--- config.mk ---
export PLATFORM = asap7
export DESIGN_NAME = ysyx_24090012_ifu
export DESIGN_NICKNAME = d
export VERILOG_FILES = /design/src/rtl/ysyx_24090012_ifu.sv
export SDC_FILE = /design/constraint.sdc
export NUM_CORES = 1
export LEC_CHECK = 0
export BUFFER_PORTS_ARGS = -buffer_cell BUFx2_ASAP7_75t_R
export CORE_ASPECT_RATIO = 1.4
export CORE_MARGIN = 1
export CORE_UTILIZATION = 55
export CORNER = TC
export CTS_BUF_LIST = BUFx8_ASAP7_75t_R
export DETAILED_ROUTE_END_ITERATION = 16
export HOLD_SLACK_MARGIN = 5.0
export PLACE_DENSITY = 0.89
export SYNTH_ARGS = -nofsm -noshare
export SYNTH_HDL_FRONTEND = slang
export SYNTH_SLANG_ARGS = --single-unit
--- constraint.sdc ---
# times in ps, capacitances in fF
create_clock -name i_clk -period 431 [get_ports i_clk]
set_input_delay 21.55 -clock i_clk [delete_from_list [all_inputs] [get_ports i_clk]]
set_output_delay 21.55 -clock i_clk [all_outputs]
set_load 10 [all_outputs]
--- src/rtl/ysyx_24090012_ifu.sv ---
// rtl/ysyx_24090012_ifu.sv - instruction fetch unit: single-outstanding SRAM read master feeding decode
// Optional perf counters: define YSYX_24090012_IFU_PERF_EN to add o_fetch_cnt / o_stall_cnt.
module ysyx_24090012_ifu #(
    parameter logic [31:0] RESET_PC = 32'h8000_0000
) (
    input  logic        i_clk,
    input  logic        i_rst,
    // SRAM read/write master
    output logic [31:0] o_addr,
    output logic        o_arvalid,
    input  logic        i_arready,
    input  logic [31:0] i_rdata,
    input  logic        i_rvalid,
    output logic        o_rready,
    output logic        o_wen,
    output logic [31:0] o_wdata,
    output logic [3:0]  o_wmask,
    // decode stage
    output logic [31:0] o_inst,
    output logic [31:0] o_inst_pc,
    output logic        o_inst_valid,
    input  logic        i_inst_ready,
    // writeback redirect
    input  logic [31:0] i_next_pc,
    input  logic        i_pc_update
`ifdef YSYX_24090012_IFU_PERF_EN
    ,
    output logic [31:0] o_fetch_cnt,
    output logic [31:0] o_stall_cnt
`endif
);

    typedef enum logic [1:0] {
        S_IDLE    = 2'd0,
        S_FETCH   = 2'd1,
        S_HOLD    = 2'd2,
        S_WAIT_PC = 2'd3
    } state_t;

    state_t      r_state;
    state_t      w_next_state;
    logic [31:0] r_pc;
    logic        r_arvalid;
    logic [31:0] r_inst;
    logic [31:0] r_inst_pc;
    logic        r_inst_valid;

    logic        w_rd_hs;
    logic        w_dec_hs;
    logic        w_redirect;
    logic        w_unused;

    // Read data is only taken in FETCH, where rready is high; elsewhere rvalid is dropped.
    assign w_rd_hs    = (r_state == S_FETCH) && i_rvalid;
    assign w_dec_hs   = (r_state == S_HOLD) && r_inst_valid && i_inst_ready;
    assign w_redirect = (r_state == S_WAIT_PC) && i_pc_update;

    // arready is advisory only and the low next_pc bits are discarded by design.
    assign w_unused = ^{i_arready, i_next_pc[1:0]};

    // State register.
    always_ff @(posedge i_clk) begin
        if (i_rst) begin
            r_state <= S_IDLE;
        end else begin
            r_state <= w_next_state;
        end
    end

    // Next-state selection.
    always_comb begin
        w_next_state = r_state;
        case (r_state)
            S_IDLE:    w_next_state = S_FETCH;
            S_FETCH:   if (w_rd_hs)    w_next_state = S_HOLD;
            S_HOLD:    if (w_dec_hs)   w_next_state = S_WAIT_PC;
            S_WAIT_PC: if (w_redirect) w_next_state = S_FETCH;
            default:   w_next_state = S_IDLE;
        endcase
    end

    // State-decoded and fixed outputs.
    always_comb begin
        o_rready     = (r_state == S_FETCH);
        o_addr       = {r_pc[31:2], 2'b00};
        o_arvalid    = r_arvalid;
        o_inst       = r_inst;
        o_inst_pc    = r_inst_pc;
        o_inst_valid = r_inst_valid;
        o_wen        = 1'b0;
        o_wdata      = 32'h0;
        o_wmask      = 4'h0;
    end

    // Fetch datapath: pc, request valid and the buffered instruction.
    always_ff @(posedge i_clk) begin
        if (i_rst) begin
            r_pc         <= {RESET_PC[31:2], 2'b00};
            r_arvalid    <= 1'b0;
            r_inst       <= 32'h0;
            r_inst_pc    <= 32'h0;
            r_inst_valid <= 1'b0;
        end else begin
            // arvalid tracks entry into FETCH so it is registered, never combinational.
            r_arvalid <= (w_next_state == S_FETCH);
            if (w_rd_hs) begin
                r_inst       <= i_rdata;
                r_inst_pc    <= {r_pc[31:2], 2'b00};
                r_inst_valid <= 1'b1;
            end else if (w_dec_hs) begin
                r_inst_valid <= 1'b0;
            end
            if (w_redirect) begin
                r_pc <= {i_next_pc[31:2], 2'b00};
            end
        end
    end

`ifdef YSYX_24090012_IFU_PERF_EN
    logic [31:0] r_fetch_cnt;
    logic [31:0] r_stall_cnt;

    // Completed fetches and FETCH cycles spent waiting on the slave; both wrap naturally.
    always_ff @(posedge i_clk) begin
        if (i_rst) begin
            r_fetch_cnt <= 32'h0;
            r_stall_cnt <= 32'h0;
        end else if (r_state == S_FETCH) begin
            if (i_rvalid) begin
                r_fetch_cnt <= r_fetch_cnt + 32'd1;
            end else begin
                r_stall_cnt <= r_stall_cnt + 32'd1;
            end
        end
    end

    assign o_fetch_cnt = r_fetch_cnt;
    assign o_stall_cnt = r_stall_cnt;
`endif

endmodule

==> results of run 1 <==
stage by stage:
step / cell area [um2] / hold slack (ps) / total power (uW) / instances
2_1_floorplan: 64.2 / 16.3 / 469 / 525
3_3_place_gp: 70.7 / 40.3 / 484 / 692
3_5_place_dp: 70.7 / 40.6 / 486 / 692
4_1_cts: 73.4 / 6.41 / 670 / 711
5_1_grt: 73.4 / 6.22 / 683 / 711
6_report: 73.4 / 7.11 / 670 / 711
cell usage after synthesis:
library cell,count,area share
AOI21x1,1,0.0019
OR3x1,2,0.0028
NOR3x1,1,0.0026
INVx1,97,0.068
OA21x2,2,0.0033
OR4x1,90,0.15
DFFHQNx1,96,0.45
BUFx4f,1,0.0019
AND5x1,1,0.0019
AND3x1,3,0.0042
AO21x1,3,0.0042
INVx8,1,0.0023
OR5x1,1,0.0019
BUFx6f,11,0.026
BUFx12f,3,0.013
NOR2x1,1,0.0014
BUFx2,55,0.064
AND3x4,1,0.0033
AND2x2,1,0.0014
OA211x2,91,0.17
NAND2x1,1,0.0014
BUFx3,19,0.027
TIELOx1,1,0.00070
INVx2,2,0.0019
critical path, stage by stage (launching register included):
cell and delay (ps):
DFFHQNx1 75, BUFx3 64, AND3x4 81, OA211x2 48
cell usage in the layout (no fill, tap or decap), drive strengths merged, types with 2 or more instances in the layout:
| cell | Yosys | final |
|---|---|---|
| OA21 | 2 | 2 |
| OA211 | 91 | 91 |
| OR4 | 90 | 90 |
| AO21 | 3 | 3 |
| OR3 | 2 | 2 |
| TIELO | 1 | 41 |
| DFFHQN | 96 | 96 |
| BUF | 89 | 180 |
| AND3 | 4 | 4 |
| INV | 100 | 103 |
final cells by class:
class                           count  area, um2
Fill cell                         587       38.0
Sequential cell                    96       28.0
Multi-Input combinational cell    199       21.7
Timing Repair Buffer              167       12.2
Inverter                          100       4.52
Tap cell                           92       2.68
Clock buffer                       13       2.27
Tie cell                           41       1.79
Clock inverter                      3      0.190
kinds of logic after synthesis:
logic type             Yosys count  share of synthesized area
buffers and inverters          189                      0.203
other                            1                   0.000701
AO/OA/AOI/OAI                   97                      0.179
AND/OR/NAND/NOR                102                      0.168
flip-flops                      96                      0.449
power breakdown:
part | internal, uW | total (uW) | switching (uW)
Combinational | 50.1 | 185 | 134
Sequential | 288 | 294 | 5.20
Clock | 104 | 192 | 87.4
final timing paths:
path                            slack [ps]       endpoint   startpoint
worst min-delay path                     7     o_inst[18]  i_rdata[18]
worst min register to register          74       r_pc[31]     r_pc[31]
worst max register to register         126  o_inst_pc[28]   r_state[1]
worst max-delay path                   126  o_inst_pc[28]   r_state[1]
state kept, by name, summed over array words and instances (netlist names):
register,count
o_arvalid,1
r_pc,30
o_inst_pc,30
o_inst,32
r_state,2
o_inst_valid,1
metal layers:
layer  track usage  share of wire  vias up
M5          0.0616          0.091        0
M7               0              0        -
M1               -              -     1866
M3           0.219           0.48      412
M6               0              0        0
M2           0.203           0.32     2552
M4          0.0478           0.11      129
timing repair:
action | 4_1_cts | 5_1_grt
setup buffers | 0 | 0
hold endpoints to repair | 3 | 0
hold buffers | 3 | 0
resized for setup | 0 | 0
==> results.md, run 1 <==
- Run status: complete, no violations
- Crit Path Category: flop to flop
- Die area: 161 um2
- Via count: 4959
- RePlAce Congestion: 0.575
- RSZ-0062 raised after global routing: false
- Hold path depth: 3
- Post-layout nets: 684
- Wire length on M3: 710 um
- Post-DR wirelength/cell: 2.09 um
- Static leakage: 0.0659 uW
- Clk root buf: BUFx8
- Final Util: 0.659
- Clk slew on worst S/H paths: 17 ps
- Rel. slew slack: 0.266
- Share of layout cells above drive strength 1: 0.454
- GRT overflow: 0
- Worst-path fanout max: 62
- Placeable core area: 111 um2
- Die width: 11.0 um
- Routed vias/inst: 6.97
- Largest net degree at the start of global routing: 94
- Crit path DAT: 346 ps
- # port buffers: 161
- Count of final hold-check violations: 0
- Total global-route track usage: 0.108
- Initial drt markers: 212
- M4 routed WL: 165 um
- Critical Path RT: 472 ps
- Clock Tree Buf Depth: 2
- Latest clock arrival within the worst-skew pair: 55 ps
- Row cnt: 46
- TritonCTS clock tree: built
- Initial cell density of the core: 0.560
- HPWL after DPL: 1000 um
- First drt pass iteration count: 4
- Post-Route WL: 1490 um
- Antenna Nets Post-Route: 0
- Worst-Margin Slew: 235 ps
- Vias in the first global route: 4772
- #FFs+latches synth: 96
- Final Worst Setup Slack: 126 ps
- Type of origin of the critical path: flop
- Avg Cell Area, Syn: 0.129 um2
- Total of warnings raised by yosys: 1
- Die Y: 14.6 um
- Min cycle time layout: 305 ps
- Dpl ws: 118 ps
- Diodes inserted: 0
- Final Cycle Share: 0.708
- M2 wire length: 478 um
- Clock sinks: 96
- Area Overhead vs Synth: 17.6%
- FMAX: 3280 MHz
- Post-Route Setup TNS: 0 ps
- Clk_skew: 3.21 ps
- TritonCTS Buffers: 9
- Pwr/cell area: 9130 mW/mm2
- First-pass GRT wire length: 2270 um
- Crit path capture type: flop
- Num ports: 206
- Syn Inst Count: 485
- Number of remaining DRC errors: 0
- Post-Syn Area: 62.4 um2
- Hold WC Path Type: primary input to flop
- Register area share after synthesis: 0.449
- Peak VDD IR: 2780 uV
- Max-slew violations: 0
- Max-cap violations: 0
- H-Tree Depth: 3
- Worst reg2reg path depth: 3
- # setup viols final: 0
- Unique masters post-synth: 24
Power figures use the tool's default switching activity.
==> run 2: changes to the inputs <==
Settings changed: ABC_AREA from default to 1, CORE_UTILIZATION 55 to 53, PLACE_DENSITY 0.89 to 0.84.
Clock period 431 ps to 302 ps, I/O delays scaled along.
==> results.md, run 2 <==
- Run status: complete, no violations (unchanged)
- Rel. slew slack: 0.460 (was 0.266)
- Post-Syn Area: 77.1 um2 (was 62.4 um2)
- Placeable core area: 143 um2 (was 111 um2)
- Clock Tree Buf Depth: 2 (unchanged)
- HP Start: i_inst_ready (was i_rdata[18])
- Register area share after synthesis: 0.363 (was 0.449)
- Worst reg2reg path startpoint: r_state[0] (was r_state[1])
- Die width: 12.2 um (was 11.0 um)
- Post-layout nets: 913 (was 684)
- Final Cycle Share: 0.886
- Initial drt markers: 37 (was 212)
- Share of layout cells above drive strength 1: 0.386 (was 0.454)
- Die area: 198 um2 (was 161 um2)
- RePlAce Congestion: 0.549 (was 0.575)
- First-pass GRT wire length: 2680 um (was 2270 um)
- Crit. Startpoint: r_state[0] (was r_state[1])
- #FFs+latches synth: 96 (unchanged)
- Clk root buf: BUFx8 (unchanged)
- Worst-path fanout max: 12 (was 62)
- # setup viols final: 0 (unchanged)
- Hold WC Path Type: primary input to flop (unchanged)
- Worst-Margin Slew: 173 ps (was 235 ps)
- Crit path capture type: output pin (was flop)
- Most instantiated cells after synthesis: 97 x INVx1, 96 x DFFHQNx1, 94 x AOI21x1 (was 97 x INVx1, 96 x DFFHQNx1, 91 x OA211x2)
- Crit path DAT: 252 ps (was 346 ps)
- Total of warnings raised by yosys: 1 (unchanged)
- Avg Cell Area, Syn: 0.134 um2 (was 0.129 um2)
- # port buffers: 161 (unchanged)
- Post-synth ARST share: 0 (unchanged)
- Max reg flops: 32 (unchanged)
- TritonCTS Buffers: 9 (unchanged)
- Clk slew on worst S/H paths: 19 ps (was 17 ps)
- Num ports: 206 (unchanged)
- Post CTS Setup Buffer Count: 0 (unchanged)
- Critical Path RT: 287 ps (was 472 ps)
- CP Cell Sequence: NOR2x2 -> BUFx2 (was BUFx3 -> AND3x4 -> OA211x2)
- Static leakage: 0.0862 uW (was 0.0659 uW)
- Crit Path Category: flop to output pin (was flop to flop)
- Max-slew violations: 0 (unchanged)
- Fill count: 669 (was 587)
- Placed Cells: 811 (was 692)
- Count of final hold-check violations: 0 (unchanged)
- Max-cap violations: 0 (unchanged)
- HPWL after DPL: 1150 um (was 1000 um)
- First drt pass iteration count: 6 (was 4)
- Type of origin of the critical path: flop (unchanged)
- Unique masters post-synth: 21 (was 24)
- Area Overhead vs Synth: 28.2% (was 17.6%)
- TritonCTS clock tree: built (unchanged)
- Slowest stage delay, CP: 84 ps (was 81 ps)
- Yosys top cell by area: DFFHQNx1 (unchanged)
- Total global-route track usage: 0.102 (was 0.108)
- Peak VDD IR: 4190 uV (was 2780 uV)
- Worst path slowest cell: DFFHQNx1 (was AND3x4)
- Most frequent cell after synthesis: INVx1 (unchanged)
- Largest cells by area after synthesis: DFFHQNx1 36%, AOI21x1 14%, OAI21x1 14% (was DFFHQNx1 45%, OA211x2 17%, OR4x1 15%)
- Post-Route Setup TNS: 0 ps (unchanged)
- Diodes inserted: 0 (unchanged)
- Initial cell density of the core: 0.541 (was 0.560)
- Syn Inst Count: 577 (was 485)
- Pwr/cell area: 9070 mW/mm2 (was 9130 mW/mm2)
- Dominant synthesized flop cell: DFFHQNx1 (unchanged)
- Reg-to-reg slack, setup: 60 ps (was 126 ps)
- H-Tree Depth: 3 (unchanged)
- Post-Route WL: 1660 um (was 1490 um)
- Vias in the first global route: 5727 (was 4772)
- RSZ-0062 raised after global routing: false (unchanged)
- FMAX: 3740 MHz
- Die Y: 16.3 um (was 14.6 um)
- Clk_skew: 3.23 ps (was 3.21 ps)
- Post-DR wirelength/cell: 1.74 um (was 2.09 um)
- Largest net degree at the start of global routing: 63 (was 94)
- Routed vias/inst: 6.13 (was 6.97)
- Area share of the largest cell type after synthesis: 0.363 (was 0.449)
- Most frequent cells in the layout: 284 x BUFx2, 97 x INVx1, 95 x DFFHQNx1, 94 x AOI21x1, 93 x OAI21x1 (was 164 x BUFx2, 98 x INVx1, 95 x DFFHQNx1, 91 x OA211x2, 90 x OR4x1)
- Row cnt: 52 (was 46)
- Number of remaining DRC errors: 0 (unchanged)
- Antenna Nets Post-Route: 0 (unchanged)
- GRT overflow: 0 (unchanged)
- Via count: 5838 (was 4959)
- Clock sinks: 96 (unchanged)
- Min cycle time layout: 267 ps
- Latest clock arrival within the worst-skew pair: 54 ps (was 55 ps)
- Commonest non-fill, non-tap cell in the layout: BUFx2 (unchanged)
- Fin cells: 952 (was 711)
-- run 2: critical path: cells and delay by family, from the launching register on --
family,cells,cell delay [ps]
and+or+nand+nor,1,57
buffers and inverters,1,54
DFF,1,84
-- run 2: per-layer routing --
metal / GRT usage / part of all wire / vias up / wire, um
M7: 0 / 0 / - / 0
M6: 0 / 0 / 0 / 0
M5: 0.0373 / 0.059 / 0 / 97
M4: 0.0388 / 0.10 / 110 / 173
M3: 0.223 / 0.52 / 375 / 854
M2: 0.198 / 0.32 / 3064 / 531
M1: - / - / 2289 / -
-- run 2: metrics by stage --
step | power, uW | hold WS, ps | cell area, um2 | util | worst slack, ps
after floorplan | 613 | 21.1 | 78.8 | - | 94.4
after global placement | 622 | 42.1 | 87.1 | 0.611 | 65.5
after detailed placement | 624 | 42.3 | 87.1 | 0.611 | 63.0
after CTS | 897 | 7.17 | 98.8 | 0.693 | 31.5
after global routing | 917 | 7.55 | 98.8 | 0.693 | 25.6
final | 896 | 9.22 | 98.8 | 0.693 | 34.5
-- run 2: cell families (layout without fill, tap and decap cells) --
logic type             count (synthesis)  in the layout  synth area share
buffers and inverters                188            419             0.172
DFF                                   96             96             0.363
and+or+nand+nor                      103            103             0.179
other                                  1             41          0.000568
AOI/OAI and AO/OA                    189            189             0.285
-- run 2: final cells by class --
type,count,area [um2],share of cell area
repair buffers,303,23.1,0.234
clock inverters,7,1.08,0.0109
clock buffers,9,1.57,0.0159
inverters,100,4.46,0.0451
flip-flops and latches,96,28.0,0.283
multi-input cells,292,35.8,0.362
tie cells,41,1.79,0.0181
well taps,104,3.03,0.0307
-- run 2: power breakdown --
group / internal (uW) / leakage (uW) / switching [uW]
Combinational: 65.6 / 0.0621 / 176
Clock: 115 / 0.00293 / 144
Sequential: 391 / 0.0212 / 4.68
-- run 2: timing repair --
action,4_1_cts,5_1_grt
hold endpoints to repair,64,0
gates resized for setup,0,0
hold buffers,125,0
-- run 2: final timing paths --
check / endpoint / cells after the start
setup reg to reg: r_pc[28] / 5
hold reg to reg: o_inst[29] / 3
hold / removal: o_inst_valid / 5
setup / recovery: o_rready / 2
==> run 3: changes to the inputs <==
Settings changed: ABC_AREA 1 to default, CORE_UTILIZATION 53 to 51.
==> results.md, run 3 (synthesis gave the netlist of run 1 again) <==
- Run status: complete, no violations (unchanged)
- CP Cell Sequence: INVx8 -> BUFx6f -> OR4x1 -> OA211x2 (was NOR2x2 -> BUFx2)
- Count of final hold-check violations: 0 (unchanged)
- Post-Route Setup TNS: 0 ps (unchanged)
- RSZ-0062 raised after global routing: false (unchanged)
- Post-DR wirelength/cell: 1.99 um (was 1.74 um)
- Max-cap violations: 0 (unchanged)
- Final hold slack: 7.59 ps (was 9.22 ps)
- HPWL after DPL: 1020 um (was 1150 um)
- Crit path DAT: 316 ps (was 252 ps)
- Antenna Nets Post-Route: 0 (unchanged)
- Reg-to-reg slack, setup: 35 ps (was 60 ps)
- Rel. slew slack: 0.382 (was 0.460)
- FMAX: 3740 MHz (about the same)
- TritonCTS clock tree: built (unchanged)
- Share of layout cells above drive strength 1: 0.464 (was 0.386)
- Initial drt markers: 163 (was 37)
- Clk slew on worst S/H paths: 17 ps (was 19 ps)
- Final Cycle Share: 0.885 (was 0.886)
- Post-Route WL: 1440 um (was 1660 um)
- Clock sinks: 96 (unchanged)
- Pwr/cell area: 12700 mW/mm2 (was 9070 mW/mm2)
- Max-slew violations: 0 (unchanged)
- Commonest non-fill, non-tap cell in the layout: BUFx2 (unchanged)
- TritonCTS Buffers: 9 (unchanged)
- H-Tree Depth: 3 (unchanged)
- Hold EP: o_arvalid (was o_inst_valid)
- Peak VDD IR: 3610 uV (was 4190 uV)
- GR Util M3: 0.202 (was 0.223)
- Resized cells post-CTS: 0 (unchanged)
- Die width: 11.3 um (was 12.2 um)
- Row cnt: 48 (was 52)
- First drt pass iteration count: 3 (was 6)
- Gr busiest metal: M3 (unchanged)
- M2 Usage GRT: 0.193 (was 0.198)
- GRT overflow: 0 (unchanged)
- Slowest stage delay, CP: 96 ps (was 84 ps)
- Hold WC Path Type: primary input to flop (unchanged)
- Routed vias/inst: 6.78 (was 6.13)
- First-pass GRT wire length: 2240 um (was 2680 um)
- Initial cell density of the core: 0.518 (was 0.541)
- # port buffers: 161 (unchanged)
- Num ports: 206 (unchanged)
- Diodes inserted: 0 (unchanged)
- Worst-Margin Slew: 198 ps (was 173 ps)
- Most frequent cells in the layout: 166 x BUFx2, 96 x INVx1, 95 x DFFHQNx1, 91 x OA211x2, 90 x OR4x1 (was 284 x BUFx2, 97 x INVx1, 95 x DFFHQNx1, 94 x AOI21x1, 93 x OAI21x1)
- Area Overhead vs Synth: 19.0% (was 28.2%)
- Total global-route track usage: 0.101 (was 0.102)
- Type of origin of the critical path: flop (unchanged)
- Max reg flops: 32 (unchanged)
- Worst-path fanout max: 63 (was 12)
- Reg2reg end: o_inst_pc[10] (was r_pc[28])
- Placement-stage cell area: 71.6 um2 (was 87.1 um2)
- Min cycle time layout: 267 ps (about the same)
- Via count: 4905 (was 5838)
- Worst reg2reg path depth: 4 (was 5)
- Critical Path RT: 350 ps (was 287 ps)
- Static leakage: 0.0672 uW (was 0.0862 uW)
- Clk root buf: BUFx8 (unchanged)
- Clock Tree Buf Depth: 2 (unchanged)
- Crit path capture type: flop (was output pin)
- Worst reg2reg path startpoint: r_state[1] (was r_state[0])
- Largest net degree at the start of global routing: 94 (was 63)
- Crit. Startpoint: r_state[1] (was r_state[0])
- Placed Cells: 702 (was 811)
- Die area: 171 um2 (was 198 um2)
- Worst path slowest cell: DFFHQNx1 (unchanged)
- Number of remaining DRC errors: 0 (unchanged)
- Clk_skew: 2.26 ps (was 3.23 ps)
- RePlAce Congestion: 0.599 (was 0.549)
- Hold path depth: 3 (was 5)
- # setup viols final: 0 (unchanged)
- Latest clock arrival within the worst-skew pair: 53 ps (was 54 ps)
- Final instance area: 74.3 um2 (was 98.8 um2)
- GR Layer Usage M4: 0.0481 (was 0.0388)
- Die Y: 15.1 um (was 16.3 um)
- Placeable core area: 120 um2 (was 143 um2)
- Fin cells: 723 (was 952)
- Vias in the first global route: 4746 (was 5727)
- Post-layout nets: 692 (was 913)
- Crit Path Category: flop to flop (was flop to output pin)
- HP Start: i_pc_update (was i_inst_ready)
## run 3: cell types whose count changed in the layout (fill, tap and decap cells not counted), sizes merged, moves of 4 or more
cell and change:
BUF -126, AOI21 -93, OAI21 -93, OA211 +91, OR4 +90, NAND3 -62, NAND2 -33, AND3 +4
## run 3: routing by layer
metal	vias up	wire, um
M1	1882	-
M2	2506	455
M3	385	693
M4	132	169
M5	0	119
M6	0	0
M7	-	0
## run 3: where the power goes
group | switching (uW) | internal, uW | total (uW)
Sequential | 8.25 | 411 | 420
Combinational | 191 | 73.9 | 265
Clock | 128 | 130 | 258
Total | 328 | 615 | 943
## run 3: critical path: cells and delay by family (launching register included)
family	cells	cell delay (ps)
and+or+nand+nor	1	53
DFF	1	96
AOI/OAI and AO/OA	1	37
buffers and inverters	2	47
## run 3: how the worst max path moves through the flow
stage	end	slack [ps]
2_1_floorplan	o_inst[10]	102
3_3_place_gp	o_inst[23]	54
3_5_place_dp	o_inst_pc[23]	52
4_1_cts	r_pc[4]	55
5_1_grt	o_inst_pc[8]	36
6_report	o_inst_pc[10]	35
## run 3: area by class of cell
class / instances / area, um2
Fill cell: 618 / 46.1
Sequential cell: 96 / 28.0
Multi-Input combinational cell: 199 / 21.7
Timing Repair Buffer: 175 / 13.2
Inverter: 100 / 4.52
Tap cell: 96 / 2.80
Clock buffer: 11 / 1.92
Tie cell: 41 / 1.79
Clock inverter: 5 / 0.365
## run 3: per-stage QoR
| stage | power [uW] | utilization | setup slack [ps] |
|---|---|---|---|
| after floorplan | 670 | - | 102 |
| after global placement | 694 | 0.595 | 54.0 |
| after detailed placement | 696 | 0.595 | 52.1 |
| after CTS | 945 | 0.617 | 54.7 |
| after global routing | 962 | 0.617 | 36.2 |
| final | 943 | 0.617 | 34.6 |
## run 3: what timing repair did
item,in CTS,in global routing
hold buffers,5,0
hold endpoints to repair,4,0
setup buffers,0,0
